## config.mk

```make
export PLATFORM = asap7
export DESIGN_NAME = bus_writeback
export DESIGN_NICKNAME = d
export VERILOG_FILES = /design/src/rtl/bus_pkg.sv /design/src/rtl/ext_out_skid.sv /design/src/rtl/bus_writeback.sv
export SDC_FILE = /design/constraint.sdc
export NUM_CORES = 1
export LEC_CHECK = 0
export ABC_AREA = 1
export BUFFER_PORTS_ARGS = -buffer_cell BUFx2_ASAP7_75t_R
export CELL_PAD_IN_SITES_DETAIL_PLACEMENT = 1
export CELL_PAD_IN_SITES_GLOBAL_PLACEMENT = 1
export CORE_MARGIN = 1
export CORE_UTILIZATION = 40
export CORNER = TC
export DETAILED_ROUTE_END_ITERATION = 8
export GPL_TIMING_DRIVEN = 0
export PLACE_DENSITY = 0.72
export SLEW_MARGIN = 0
export SYNTH_ARGS = -nofsm -noshare
export SYNTH_HDL_FRONTEND = slang
export SYNTH_SLANG_ARGS = --single-unit
```

## constraint.sdc

```tcl
# times in ps, capacitances in fF
create_clock -name clk -period 413 [get_ports clk]
set_input_delay 41.3 -clock clk [delete_from_list [all_inputs] [get_ports clk]]
set_output_delay 41.3 -clock clk [all_outputs]
set_load 1 [all_outputs]
```

## src/rtl/bus_pkg.sv

```systemverilog
// Shared types and constants for the operand-bus writeback path.
package bus_pkg;

    // Default bus and register width.
    localparam int BUS_DATA_W = 8;

    // Writeback destination selected by d_sel.
    typedef enum logic [1:0] {
        DSEL_BREG = 2'b00,
        DSEL_AREG = 2'b01,
        DSEL_NONE = 2'b10,
        DSEL_EXT  = 2'b11
    } dsel_t;

    // Occupancy of the 2-entry external output buffer.
    typedef enum logic [1:0] {
        EMPTY = 2'd0,
        ONE   = 2'd1,
        FULL  = 2'd2
    } extbuf_state_t;

endpackage

```

## src/rtl/ext_out_skid.sv

```systemverilog
// Two-entry (head + skid) output buffer with valid/ready handshake.
//
// Handshake: a beat transfers on a rising clk edge where valid and ready are
// both high. Once valid is high, data and valid hold steady until that
// transfer happens. full depends only on the state register, never on ready.
// A push request arriving while full is ignored (even with a same-cycle pop).
module ext_out_skid
    import bus_pkg::*;
#(
    parameter int DATA_W = BUS_DATA_W
) (
    input  logic              clk,
    input  logic              rst_n,
    input  logic              push,
    input  logic [DATA_W-1:0] push_data,
    input  logic              ready,
    output logic              valid,
    output logic [DATA_W-1:0] data,
    output logic              full
);

    extbuf_state_t     state, state_n;
    logic [DATA_W-1:0] head, head_n;
    logic [DATA_W-1:0] skid, skid_n;
    logic              pop;
    logic              accept;

    assign valid  = (state != EMPTY);
    assign full   = (state == FULL);
    assign data   = head;
    assign pop    = valid & ready;
    assign accept = push & (state != FULL);

    // State and storage registers; reset discards any pending entries.
    always_ff @(posedge clk or negedge rst_n) begin
        if (!rst_n) begin
            state <= EMPTY;
            head  <= '0;
            skid  <= '0;
        end else begin
            state <= state_n;
            head  <= head_n;
            skid  <= skid_n;
        end
    end

    // Next-state and storage update; the head always holds the oldest entry.
    always_comb begin
        state_n = state;
        head_n  = head;
        skid_n  = skid;
        unique case (state)
            EMPTY: begin
                if (accept) begin
                    state_n = ONE;
                    head_n  = push_data;
                end
            end
            ONE: begin
                if (accept && !pop) begin
                    state_n = FULL;
                    skid_n  = push_data;
                end else if (!accept && pop) begin
                    state_n = EMPTY;
                end else if (accept && pop) begin
                    head_n  = push_data;
                end
            end
            FULL: begin
                if (pop) begin
                    state_n = ONE;
                    head_n  = skid;
                end
            end
            default: begin
                state_n = EMPTY;
            end
        endcase
    end

endmodule

```

## src/rtl/bus_writeback.sv

```systemverilog
// Operand-bus sink: writes b_bus into the B register, the A register,
// nowhere, or the external output buffer, as chosen by d_sel.
// Optional macro BUS_WRITEBACK_OVF_CNT_EN adds a saturating ovf_cnt output
// counting pushes dropped because the external buffer was full.
module bus_writeback
    import bus_pkg::*;
#(
    parameter int              DATA_W  = BUS_DATA_W,
    parameter logic [DATA_W-1:0] REG_RST = '0
) (
    input  logic              clk,
    input  logic              rst_n,
    input  logic [DATA_W-1:0] b_bus,
    input  logic              wr_en,
    input  logic [1:0]        d_sel,
    output logic [DATA_W-1:0] b_reg,
    output logic [DATA_W-1:0] reg_a,
    output logic [DATA_W-1:0] ext_out_data,
    output logic              ext_out_valid,
    input  logic              ext_out_ready,
    output logic              stall
`ifdef BUS_WRITEBACK_OVF_CNT_EN
    ,
    output logic [7:0]        ovf_cnt
`endif
);

    dsel_t dsel;
    logic  ext_push;
    logic  ext_full;

    assign dsel     = dsel_t'(d_sel);
    assign ext_push = wr_en & (dsel == DSEL_EXT);
    assign stall    = ext_full;

    // A/B register capture; DSEL_NONE and DSEL_EXT leave both untouched.
    always_ff @(posedge clk or negedge rst_n) begin
        if (!rst_n) begin
            b_reg <= REG_RST;
            reg_a <= REG_RST;
        end else if (wr_en) begin
            if (dsel == DSEL_BREG) b_reg <= b_bus;
            if (dsel == DSEL_AREG) reg_a <= b_bus;
        end
    end

    ext_out_skid #(
        .DATA_W(DATA_W)
    ) u_ext_out_skid (
        .clk      (clk),
        .rst_n    (rst_n),
        .push     (ext_push),
        .push_data(b_bus),
        .ready    (ext_out_ready),
        .valid    (ext_out_valid),
        .data     (ext_out_data),
        .full     (ext_full)
    );

`ifdef BUS_WRITEBACK_OVF_CNT_EN
    // Count pushes dropped while the buffer is full, saturating at 255.
    always_ff @(posedge clk or negedge rst_n) begin
        if (!rst_n) begin
            ovf_cnt <= 8'd0;
        end else if (ext_push && ext_full && (ovf_cnt != 8'hFF)) begin
            ovf_cnt <= ovf_cnt + 8'd1;
        end
    end
`endif

endmodule

```

== Yosys cells after proc, flatten, opt, wreduce, memory -nomap -nowiden ==
Index checks and enable logic that the tools add are counted.

* Register bits: 34
* Bits of input ports: 14
* Output and inout port bits: 26

* Equal/unequal tests: 11
* Muxes and demuxes: 11
* Bitwise operators: 3
* Reduce and logical (&&, ||, !) cells: 14

{| class="wikitable"
|+ Operators with widths
! cell !! number
|-
| two-way mux 8 bit || 5
|-
| case mux 8 bit (3 select lines) || 1
|-
| two-way mux 2 bit || 4
|-
| inequality test 2 x 1 -> 1 bit, second input constant || 3
|-
| inequality test 2 bit, second input constant || 3
|-
| case mux 2 bit (3 select lines) || 1
|-
| AND reduction 2 bit || 3
|-
| AND reduction 6 bit || 1
|-
| equality test 2 x 1 -> 1 bit, second input constant || 2
|-
| equality test 2 bit, second input constant || 2
|-
| logical NOT 2 bit || 2
|-
| AND 1 bit || 3
|-
| logical AND 1 bit || 3
|-
| inequality test 3 x 1 -> 1 bit, second input constant || 1
|-
| AND reduction 3 bit || 1
|-
| nonzero test 3 bit || 1
|-
| logical NOT 1 bit || 2
|-
| nonzero test 2 bit || 1
|}

== Logic depth before layout (Yosys ltp) ==
Gate-level depths: netlist (run 1).

* Depth in word-level cells: 8
* Depth in mapped cells: 6
* Depth with buffers taken out: 6

== By module ==
From an unflattened synthesis (run 1), not the netlist that was laid out.

* Cells, all modules: 193
* Area total of the unflattened synthesis: 28.781 sq um

{| class="wikitable"
|+ By module, submodules not included
! module !! times used !! cells an instance !! area an instance (sq um)
|-
| ext_out_skid || 1 || 102 || 15.090
|-
| bus_writeback || 1 || 91 || 13.691
|}

== Worst setup path after synthesis (run 1) ==
No wires, ideal clock.

* Kind: register to register
* Start point: reg u_ext_out_skid.state[1]
* End point: reg u_ext_out_skid.head[0], in the netlist u_ext_out_skid.data[0]
* Setup time: 22.9 ps
* Arrival time: 203.8 ps
* Setup slack: 186.3 ps
* Stages on the path, launching flop included: 6
* Path buffers: 0
* Clock period less this slack: 226.7 ps
* Cells stage by stage: DFFASRHQNx1 -> NAND2x2 -> NOR2x1 -> OAI21x1 -> NOR2x1 -> NOR2x1

* Longest elaborated chain between the ends: 6

{| class="wikitable"
|+ RTL lines
! what !! line !! RTL
|-
| start, declared || ext_out_skid.sv:22 || <nowiki>extbuf_state_t state, state_n;</nowiki>
|-
| start signal, assigned || ext_out_skid.sv:41 || <nowiki>state <= state_n;</nowiki>
|-
| inequality test 2 bit / nonzero test 2 bit (equally long branches) || ext_out_skid.sv:32, ext_out_skid.sv:28 ||
|-
| AND 1 bit (on tied branches) || ext_out_skid.sv:32, ext_out_skid.sv:31 ||
|-
| logical NOT 1 bit (on tied branches) || ext_out_skid.sv:63, ext_out_skid.sv:60 ||
|-
| logical AND 1 bit (on tied branches) || ext_out_skid.sv:63, ext_out_skid.sv:60 ||
|-
| inequality test 2 bit (no source line) || - ||
|-
| AND reduction 6 bit (no source line) || - ||
|-
| end signal, assigned || ext_out_skid.sv:42 || <nowiki>head <= head_n;</nowiki>
|-
| end, declared || ext_out_skid.sv:23 || <nowiki>logic [DATA_W-1:0] head, head_n;</nowiki>
|}

Several ways; a longest one is shown, not always the timed one.
A chain may end at the register's enable or synchronous reset.

== Worst setup path after layout (run 1) ==
* Start point: reg u_ext_out_skid.state[1]
* End point: out ext_out_valid

* Longest elaborated chain between the ends: 1

{| class="wikitable"
|+ RTL lines
! what !! line !! RTL
|-
| nonzero test 2 bit || ext_out_skid.sv:28 || <nowiki>assign valid = (state != EMPTY);</nowiki>
|-
| end, declared || bus_writeback.sv:19 || <nowiki>output logic ext_out_valid,</nowiki>
|}

Every way passes these cells.

==> results.sh, run 1 <==
export IMPL_status="finished clean"
export IMPL_critical_path_class="flip-flop to primary output"
export IMPL_ant_nets=0
export IMPL_pwr_share_clk_pct=22.8
export IMPL_viasPerCell=5.546
export IMPL_crit_fanout=10
export IMPL_critical_path_required_ps=372
export IMPL_cts_buffer_depth=2
export IMPL_grt_usage_pct=6.485
export IMPL_critPathCaptureType="primary output"
export IMPL_nets=280
export IMPL_seq_power_share_pct=46.2
export IMPL_cts_setup_buffers=0
export IMPL_initial_utilization_pct=41.50
export IMPL_drc_errors=0
export IMPL_timing_fmax_mhz=3761
export IMPL_clk_latency_ps=51
export IMPL_p_per_area_mw_per_mm2=8592
export IMPL_wl_m4_um=39
export IMPL_wirelength_um=494
export IMPL_worst_slew_pin_slew_ps=147.7
export IMPL_cts_clk_slew_worst_paths_ps=33
export IMPL_drv_slew=0
export IMPL_r2r_end="u_ext_out_skid.data[2]"
export IMPL_cts_hold_buffers_added=0
export IMPL_place_congestion=0.5161
export IMPL_reg2reg_from="u_ext_out_skid.state[1]"
export IMPL_drv_cap=0
export IMPL_reg2reg_depth=5
export IMPL_finalCoreUtilization_pct=52.21
export IMPL_holdWs_ps=11.14
export IMPL_dp_hpwl_um=372.8
export IMPL_finalHoldViolations=0
export IMPL_power_leakage_nw=20.60
export IMPL_cts_buffers=5
export IMPL_die_area_um2=101.7
export IMPL_ir_drop_v=0.001614
export IMPL_layout_min_cycle_time_ps=265.9
export IMPL_tns_ps=0
export IMPL_final_cell_mix="BUFx2, NOR2x1, DFFASRHQNx1, TIEHIx1, INVx1"
export IMPL_layout_commonest_cell="BUFx2"
export IMPL_post_drt_wl_per_cell_um=1.525
export IMPL_drtPass1Iterations=2
export IMPL_synth_seq_area_share_pct=49.30
export IMPL_cts_tree="done"
export IMPL_drt_iter0_markers=17
export IMPL_cts_sink_count=34
export IMPL_route_m3_wl_um=252
export IMPL_yosys_warnings=1
export IMPL_worstHoldPathCells=3
export IMPL_switching_power_mw=0.09175
export IMPL_clock_skew_ps=4.540
export IMPL_rsz0062_at_grt="no"
export IMPL_cts_resized=0
export IMPL_post_route_cells_drive_above_1_share_pct=23.31
export IMPL_core_um2=63.00
export IMPL_critPathLaunchType="flip-flop"
export IMPL_ios=40
export IMPL_max_slew_margin_rel_pct=53.83
export IMPL_min_from="b_bus[2]"
export IMPL_wl_m2_um=178
export IMPL_arrival_ps=225
export IMPL_holdPathEnd="u_ext_out_skid.skid[2]"
export IMPL_ys_types=17
export IMPL_combPwrFrac_pct=31.0
export IMPL_synth_avg_cell_area_um2=0.1398
export IMPL_hold_class="input pin to flip-flop"
export IMPL_row_count=29
export IMPL_num_antenna_cells=0
export IMPL_p_int_mw=0.1908
export IMPL_post_route_period_util_pct=64.38
export IMPL_die_height_um=10.08
export IMPL_ys_ff_latch=34
export IMPL_syn_cell_area_um2=26.14
export IMPL_postSynthCellCount=187
export IMPL_grt_pass1_wl_um=820
export IMPL_portBuffers=39
export IMPL_area_growth_pct=25.82
export IMPL_setup_viol=0
export IMPL_ctsHtreeMaxLevel=2
export IMPL_overflow=0
export IMPL_vias=1797
export IMPL_grt_start_max_net_pins=35
export IMPL_p_sw_share_pct=32.47
export IMPL_cts_root_buffer="BUFx2"
export IMPL_die_w_um=10.08
export IMPL_grt_pass1_vias=1809
export IMPL_ff2ff_setup_slack_ps=172
==> per-stage QoR <==
stage                     setup slack [ps]  instances  total power [mW]  area [um2]
after detailed placement             170.3        317            0.2224       32.12
after CTS                            145.3        324            0.2852       32.89
final                                147.1        324            0.2826       32.89
after global placement               171.3        317            0.2213       32.12
after global routing                 138.4        324            0.2942       32.89
after floorplan                      186.3        220            0.1940       27.59
==> power groups by stage <==
stage	logic, mW	registers (mW)	clock network (mW)
after detailed placement	0.0888	0.134	0
after global placement	0.0880	0.133	0
after floorplan	0.0622	0.132	0
after global routing	0.0936	0.132	0.0684
final	0.0877	0.130	0.0644
after CTS	0.0891	0.131	0.0653
==> logic make-up after synthesis <==
group | share of synthesized area, %
xor gates and xnor gates | 0.6135
other | 0.1673
buffers and inverters | 8.645
DFF | 49.30
and+or+nand+nor | 20.41
AOI/OAI and AO/OA | 20.86
==> per-layer routing <==
layer	vias up	part of all wire [%]	track usage, %
M7	-	0	0
M6	0	0	0
M5	0	4.7	2.198
M4	29	7.9	2.474
M3	77	51	13.66
M2	991	36	13.30
M1	700	-	-
==> how the worst max path moves through the flow <==
stage                                  startpoint                endpoint  cells after the start  slack (ps)
after global routing      u_ext_out_skid.state[1]           ext_out_valid                      3         138
after CTS                 u_ext_out_skid.state[1]           ext_out_valid                      3         145
after detailed placement  u_ext_out_skid.state[1]  u_ext_out_skid.data[6]                      5         170
after floorplan           u_ext_out_skid.state[1]  u_ext_out_skid.data[0]                      5         186
after global placement    u_ext_out_skid.state[1]  u_ext_out_skid.data[6]                      5         171
final                     u_ext_out_skid.state[1]           ext_out_valid                      3         147
==> final cells by class <==
type                    instances  area (um2)
tie cells                      34       1.487
repair buffers                 39       2.843
fillers                       475       30.11
inverters                      31       1.458
clock buffers                   7      0.7727
flip-flops and latches         34       12.89
plain buffers                   8      0.8019
well taps                      58       1.691
multi-input cells             113       10.95
==> cell usage after synthesis (all sizes together) <==
library cell | n | area, um2
AND2 | 1 | 0.1458
AND3 | 4 | 0.3499
AO21 | 25 | 2.187
AOI21 | 10 | 1.166
BUF | 8 | 0.8019
DFFASRHQN | 34 | 12.89
INV | 31 | 1.458
NAND2 | 18 | 1.691
NOR2 | 36 | 3.149
OAI21 | 18 | 2.100
TIEHI | 1 | 0.04374
XNOR2 | 1 | 0.1604
==> worst max-delay path, cell delays in order, from the launching register on <==
cell	delay, ps
DFFASRHQNx1	88
BUFx3	45
NAND2x1	20
BUFx2	21
No activity file was read; power rests on OpenSTA's default activity.
==> inputs of run 2 (changes only) <==
==> constraint.sdc (replaced) <==
# times in ps, capacitances in fF
create_clock -name clk -period 250 [get_ports clk]
set_input_delay 25 -clock clk [delete_from_list [all_inputs] [get_ports clk]]
set_output_delay 25 -clock clk [all_outputs]
set_load 1 [all_outputs]
==> results.sh, run 2 (synthesis gave the netlist of run 1 again) <==
export IMPL_die_w_um=10.08
export IMPL_p_per_area_mw_per_mm2=13950
export IMPL_tns_ps=0
export IMPL_overflow=0
export IMPL_slowest_delay_ps=80
export IMPL_finalNonFillerCells=334
export IMPL_total_power_mw=0.4700
export IMPL_critical_path_class="flip-flop to primary output"
export IMPL_finalHoldViolations=0
export IMPL_post_drt_wl_per_cell_um=1.518
export IMPL_placed_cells=317
export IMPL_worst_slew_pin_slew_ps=148.6
export IMPL_layout_min_cycle_time_ps=239.8
export IMPL_cts_buffers=5
export IMPL_status="finished clean"
export IMPL_core_um2=63.00
export IMPL_critical_path_required_ps=225
export IMPL_initial_utilization_pct=41.50
export IMPL_drt_iter0_markers=19
export IMPL_nets=290
export IMPL_layout_commonest_cell="BUFx2"
export IMPL_cts_root_buffer="BUFx2"
export IMPL_crit_fanout=10
export IMPL_reg2reg_from="u_ext_out_skid.state[1]"
export IMPL_portBuffers=39
export IMPL_critPathCaptureType="primary output"
export IMPL_dpl_cell_area_um2=32.12
export IMPL_row_count=29
export IMPL_viasPerCell=5.530
export IMPL_path_delay_family="flip-flops"
export IMPL_design_area_um2=33.69
export IMPL_grt_pass1_vias=1860
export IMPL_cts_buffer_depth=2
export IMPL_drc_errors=0
export IMPL_ctsHtreeMaxLevel=2
export IMPL_max_slew_margin_rel_pct=53.56
export IMPL_timing_fmax_mhz=4170
export IMPL_reg2reg_depth=7
export IMPL_area_growth_pct=28.89
export IMPL_cp_num_buf_inv=2
export IMPL_final_cell_mix="BUFx2, NOR2x1, DFFASRHQNx1, TIEHIx1, INVx1"
export IMPL_arrival_ps=215
export IMPL_cts_tree="done"
export IMPL_ff2ff_setup_slack_ps=14
export IMPL_drv_cap=0
export IMPL_clock_skew_ps=4.765
export IMPL_ant_nets=0
export IMPL_ir_drop_v=0.002571
export IMPL_r2r_end="u_ext_out_skid.data[2]"
export IMPL_fillCellCount=491
export IMPL_dp_hpwl_um=372.8
export IMPL_die_area_um2=101.7
export IMPL_ios=40
export IMPL_crit_slowest_cell="DFFASRHQNx1"
export IMPL_cp_cell_sequence="BUFx3 -> NAND2x1 -> BUFx2"
export IMPL_rsz0062_at_grt="no"
export IMPL_grt_pass1_wl_um=838
export IMPL_power_leakage_nw=21.61
export IMPL_vias=1847
export IMPL_post_route_period_util_pct=95.92
export IMPL_place_congestion=0.5161
export IMPL_finalCoreUtilization_pct=53.48
export IMPL_critPathLaunchType="flip-flop"
export IMPL_clk_latency_ps=52
export IMPL_cts_sink_count=34
export IMPL_num_antenna_cells=0
export IMPL_cts_clk_slew_worst_paths_ps=33
export IMPL_post_route_cells_drive_above_1_share_pct=26.09
export IMPL_grt_usage_pct=6.600
export IMPL_die_height_um=10.08
export IMPL_setup_viol=0
export IMPL_wirelength_um=507
export IMPL_drv_slew=0
export IMPL_cts_resized=0
export IMPL_hold_class="input pin to asynchronous set/reset pin"
export IMPL_drtPass1Iterations=2
export IMPL_grt_start_max_net_pins=35
==> run 2: cell count changes in the layout (fill, tap and decap cells not counted) <==
cell    previous run  this run
BUFx2             45        54
BUFx6f             2         3
==> run 2: how the worst max path moves through the flow <==
| stage | startpoint | endpoint | slack [ps] | cells past startpoint |
|---|---|---|---|---|
| 2_1_floorplan | u_ext_out_skid.state[1] | u_ext_out_skid.data[0] | 23 | 5 |
| 3_3_place_gp | u_ext_out_skid.state[1] | u_ext_out_skid.data[6] | 8 | 5 |
| 3_5_place_dp | u_ext_out_skid.state[1] | u_ext_out_skid.data[6] | 7 | 5 |
| 4_1_cts | u_ext_out_skid.state[1] | ext_out_valid | 10 | 3 |
| 5_1_grt | u_ext_out_skid.state[1] | ext_out_valid | 2 | 3 |
| 6_report | u_ext_out_skid.state[1] | ext_out_valid | 10 | 3 |
==> run 2: timing repair <==
item / in CTS / in global routing
hold endpoints to repair: 57 / 0
hold buffers: 9 / 0
setup buffers: 1 / 0
endpoints found under the setup margin: 1 / 0
==> run 2: report_power, final <==
group | total, mW | switching (mW) | internal [mW]
logic | 0.148 | 0.0758 | 0.0719
clock network | 0.107 | 0.0529 | 0.0538
registers | 0.215 | 0.0239 | 0.192
total | 0.470 | 0.153 | 0.317
==> run 2: routing by layer <==
| layer | wire length [um] | GRT usage [%] | share of wire, % |
|---|---|---|---|
| M3 | 263 | 14.17 | 52 |
| M4 | 37 | 2.433 | 7.3 |
| M5 | 19 | 1.986 | 3.7 |
| M6 | 0 | 0 | 0 |
| M2 | 186 | 13.53 | 37 |
| M7 | 0 | 0 | 0 |
==> run 2: final cells by class <==
type / instances / area [um2] / area share, %
tie cells: 34 / 1.487 / 4.414
clock buffers: 7 / 0.7727 / 2.293
inverters: 31 / 1.458 / 4.327
multi-input cells: 113 / 10.95 / 32.50
well taps: 58 / 1.691 / 5.019
repair buffers: 49 / 3.645 / 10.82
plain buffers: 8 / 0.8019 / 2.380
flip-flops and latches: 34 / 12.89 / 38.25
==> run 2: through the flow <==
stage / worst slack, ps / hold WS, ps
6_report: 10.21 / 10.97
5_1_grt: 2.355 / 8.029
4_1_cts: 9.716 / 11.32
3_5_place_dp: 7.272 / 57.19
3_3_place_gp: 8.315 / 56.98
2_1_floorplan: 23.31 / 3.837
==> inputs of run 3 (changes only) <==
--- a/config.mk
+++ b/config.mk
@@ -9,6 +9,7 @@
 export BUFFER_PORTS_ARGS = -buffer_cell BUFx2_ASAP7_75t_R
 export CELL_PAD_IN_SITES_DETAIL_PLACEMENT = 1
 export CELL_PAD_IN_SITES_GLOBAL_PLACEMENT = 1
+export CORE_ASPECT_RATIO = 0.5
 export CORE_MARGIN = 1
 export CORE_UTILIZATION = 40
 export CORNER = TC
==> results.sh, run 3 (synthesis gave the netlist of run 1 again) <==
export IMPL_path_delay_family="flip-flops"
export IMPL_finalHoldViolations=0
export IMPL_status="finished clean"
export IMPL_drt_iter0_markers=40
export IMPL_row_count=20
export IMPL_timing_fmax_mhz=4115
export IMPL_ios=40
export IMPL_final_cell_mix="BUFx2, NOR2x1, DFFASRHQNx1, TIEHIx1, INVx1"
export IMPL_arrival_ps=218
export IMPL_ir_drop_v=0.003847
export IMPL_rsz0062_at_grt="no"
export IMPL_initial_utilization_pct=42.49
export IMPL_drtPass1Iterations=3
export IMPL_reg2reg_from="u_ext_out_skid.state[1]"
export IMPL_grt_pass1_wl_um=906
export IMPL_setup_viol=0
export IMPL_cts_clk_slew_worst_paths_ps=23
export IMPL_drc_errors=0
export IMPL_crit_fanout=10
export IMPL_viasPerCell=5.854
export IMPL_r2r_end="u_ext_out_skid.data[7]"
export IMPL_cp_num_buf_inv=2
export IMPL_die_w_um=13.43
export IMPL_cts_buffer_depth=2
export IMPL_critPathLaunchType="flip-flop"
export IMPL_max_slew_margin_rel_pct=52.19
export IMPL_slowest_delay_ps=78
export IMPL_cts_sink_count=34
export IMPL_core_um2=61.53
export IMPL_fillCellCount=474
export IMPL_post_drt_wl_per_cell_um=1.747
export IMPL_clk_latency_ps=55
export IMPL_cts_buffers=5
export IMPL_die_area_um2=103.6
export IMPL_post_route_period_util_pct=97.21
export IMPL_cts_tree="done"
export IMPL_drv_slew=0
export IMPL_layout_min_cycle_time_ps=243.0
export IMPL_area_growth_pct=26.83
export IMPL_post_route_cells_drive_above_1_share_pct=26.09
export IMPL_die_height_um=7.716
export IMPL_cts_resized=0
export IMPL_wirelength_um=552
export IMPL_grt_pass1_vias=1865
export IMPL_critical_path_required_ps=225
export IMPL_drv_cap=0
export IMPL_cts_root_buffer="BUFx4"
export IMPL_finalCoreUtilization_pct=53.89
export IMPL_reg2reg_depth=7
export IMPL_place_congestion=0.5113
export IMPL_worst_slew_pin_slew_ps=153.0
export IMPL_ff2ff_setup_slack_ps=13
export IMPL_tns_ps=0
export IMPL_layout_commonest_cell="BUFx2"
export IMPL_clock_skew_ps=3.926
export IMPL_ctsHtreeMaxLevel=2
export IMPL_dp_hpwl_um=398.1
export IMPL_grt_start_max_net_pins=35
export IMPL_critPathCaptureType="primary output"
export IMPL_overflow=0
export IMPL_ant_nets=0
export IMPL_hold_class="input pin to asynchronous set/reset pin"
export IMPL_nets=290
export IMPL_grt_usage_pct=6.980
export IMPL_cp_cell_sequence="BUFx3 -> NAND2x1 -> BUFx2"
export IMPL_p_per_area_mw_per_mm2=14260
export IMPL_vias=1850
export IMPL_critical_path_class="flip-flop to primary output"
export IMPL_portBuffers=39
export IMPL_power_leakage_nw=21.57
export IMPL_num_antenna_cells=0
export IMPL_crit_slowest_cell="DFFASRHQNx1"
## run 3: through the flow
step	total power [mW]	hold slack [ps]	cell area, um2	instances	setup WS, ps
final	0.4729	10.29	33.15	316	6.978
after CTS	0.4766	10.71	33.15	316	7.258
after detailed placement	0.3687	57.52	31.59	299	5.478
after global placement	0.3659	57.18	31.59	299	11.19
after floorplan	0.3205	3.837	27.59	220	23.31
after global routing	0.4912	11.43	33.15	316	0.8402
## run 3: cell type report
class / instances / area (um2) / area share [%]
clock inverter: 1 / 0.07290 / 0.2199
timing repair buffer: 49 / 3.645 / 10.99
tie: 34 / 1.487 / 4.485
clock buffer: 6 / 0.6853 / 2.067
tap: 40 / 1.166 / 3.518
inverter: 31 / 1.458 / 4.398
buffer: 8 / 0.8019 / 2.419
multi-input combinational: 113 / 10.95 / 33.03
sequential: 34 / 12.89 / 38.87
## run 3: worst max-delay path by stage
stage                                 start                endpoint  cells past startpoint
floorplan           u_ext_out_skid.state[1]  u_ext_out_skid.data[0]                      5
global placement    u_ext_out_skid.state[1]  u_ext_out_skid.data[0]                      5
detailed placement  u_ext_out_skid.state[1]  u_ext_out_skid.data[7]                      5
CTS                 u_ext_out_skid.state[1]           ext_out_valid                      3
global route        u_ext_out_skid.state[1]           ext_out_valid                      3
finish              u_ext_out_skid.state[1]           ext_out_valid                      3
## run 3: per-layer routing
layer | GRT usage [%] | share of wire, % | up-vias | routed length, um
M7 | 0 | 0 | - | 0
M6 | 0 | 0 | 0 | 0
M5 | 2.325 | 3.8 | 0 | 21
M4 | 2.776 | 8.0 | 27 | 44
M3 | 12.73 | 44 | 82 | 245
M2 | 16.62 | 43 | 1021 | 240
M1 | - | - | 720 | -
## run 3: repair_timing
action,in CTS,in global routing
setup buffers,1,0
hold endpoints to repair,57,0
endpoints found under the setup margin,1,0
hold buffers,9,0
## run 3: power by group
group | leakage, nW | switching (mW) | internal, mW
Combinational | 14.6 | 0.0781 | 0.0719
Clock | 0.912 | 0.0555 | 0.0512
Sequential | 6.05 | 0.0239 | 0.192
Total | 21.6 | 0.158 | 0.315
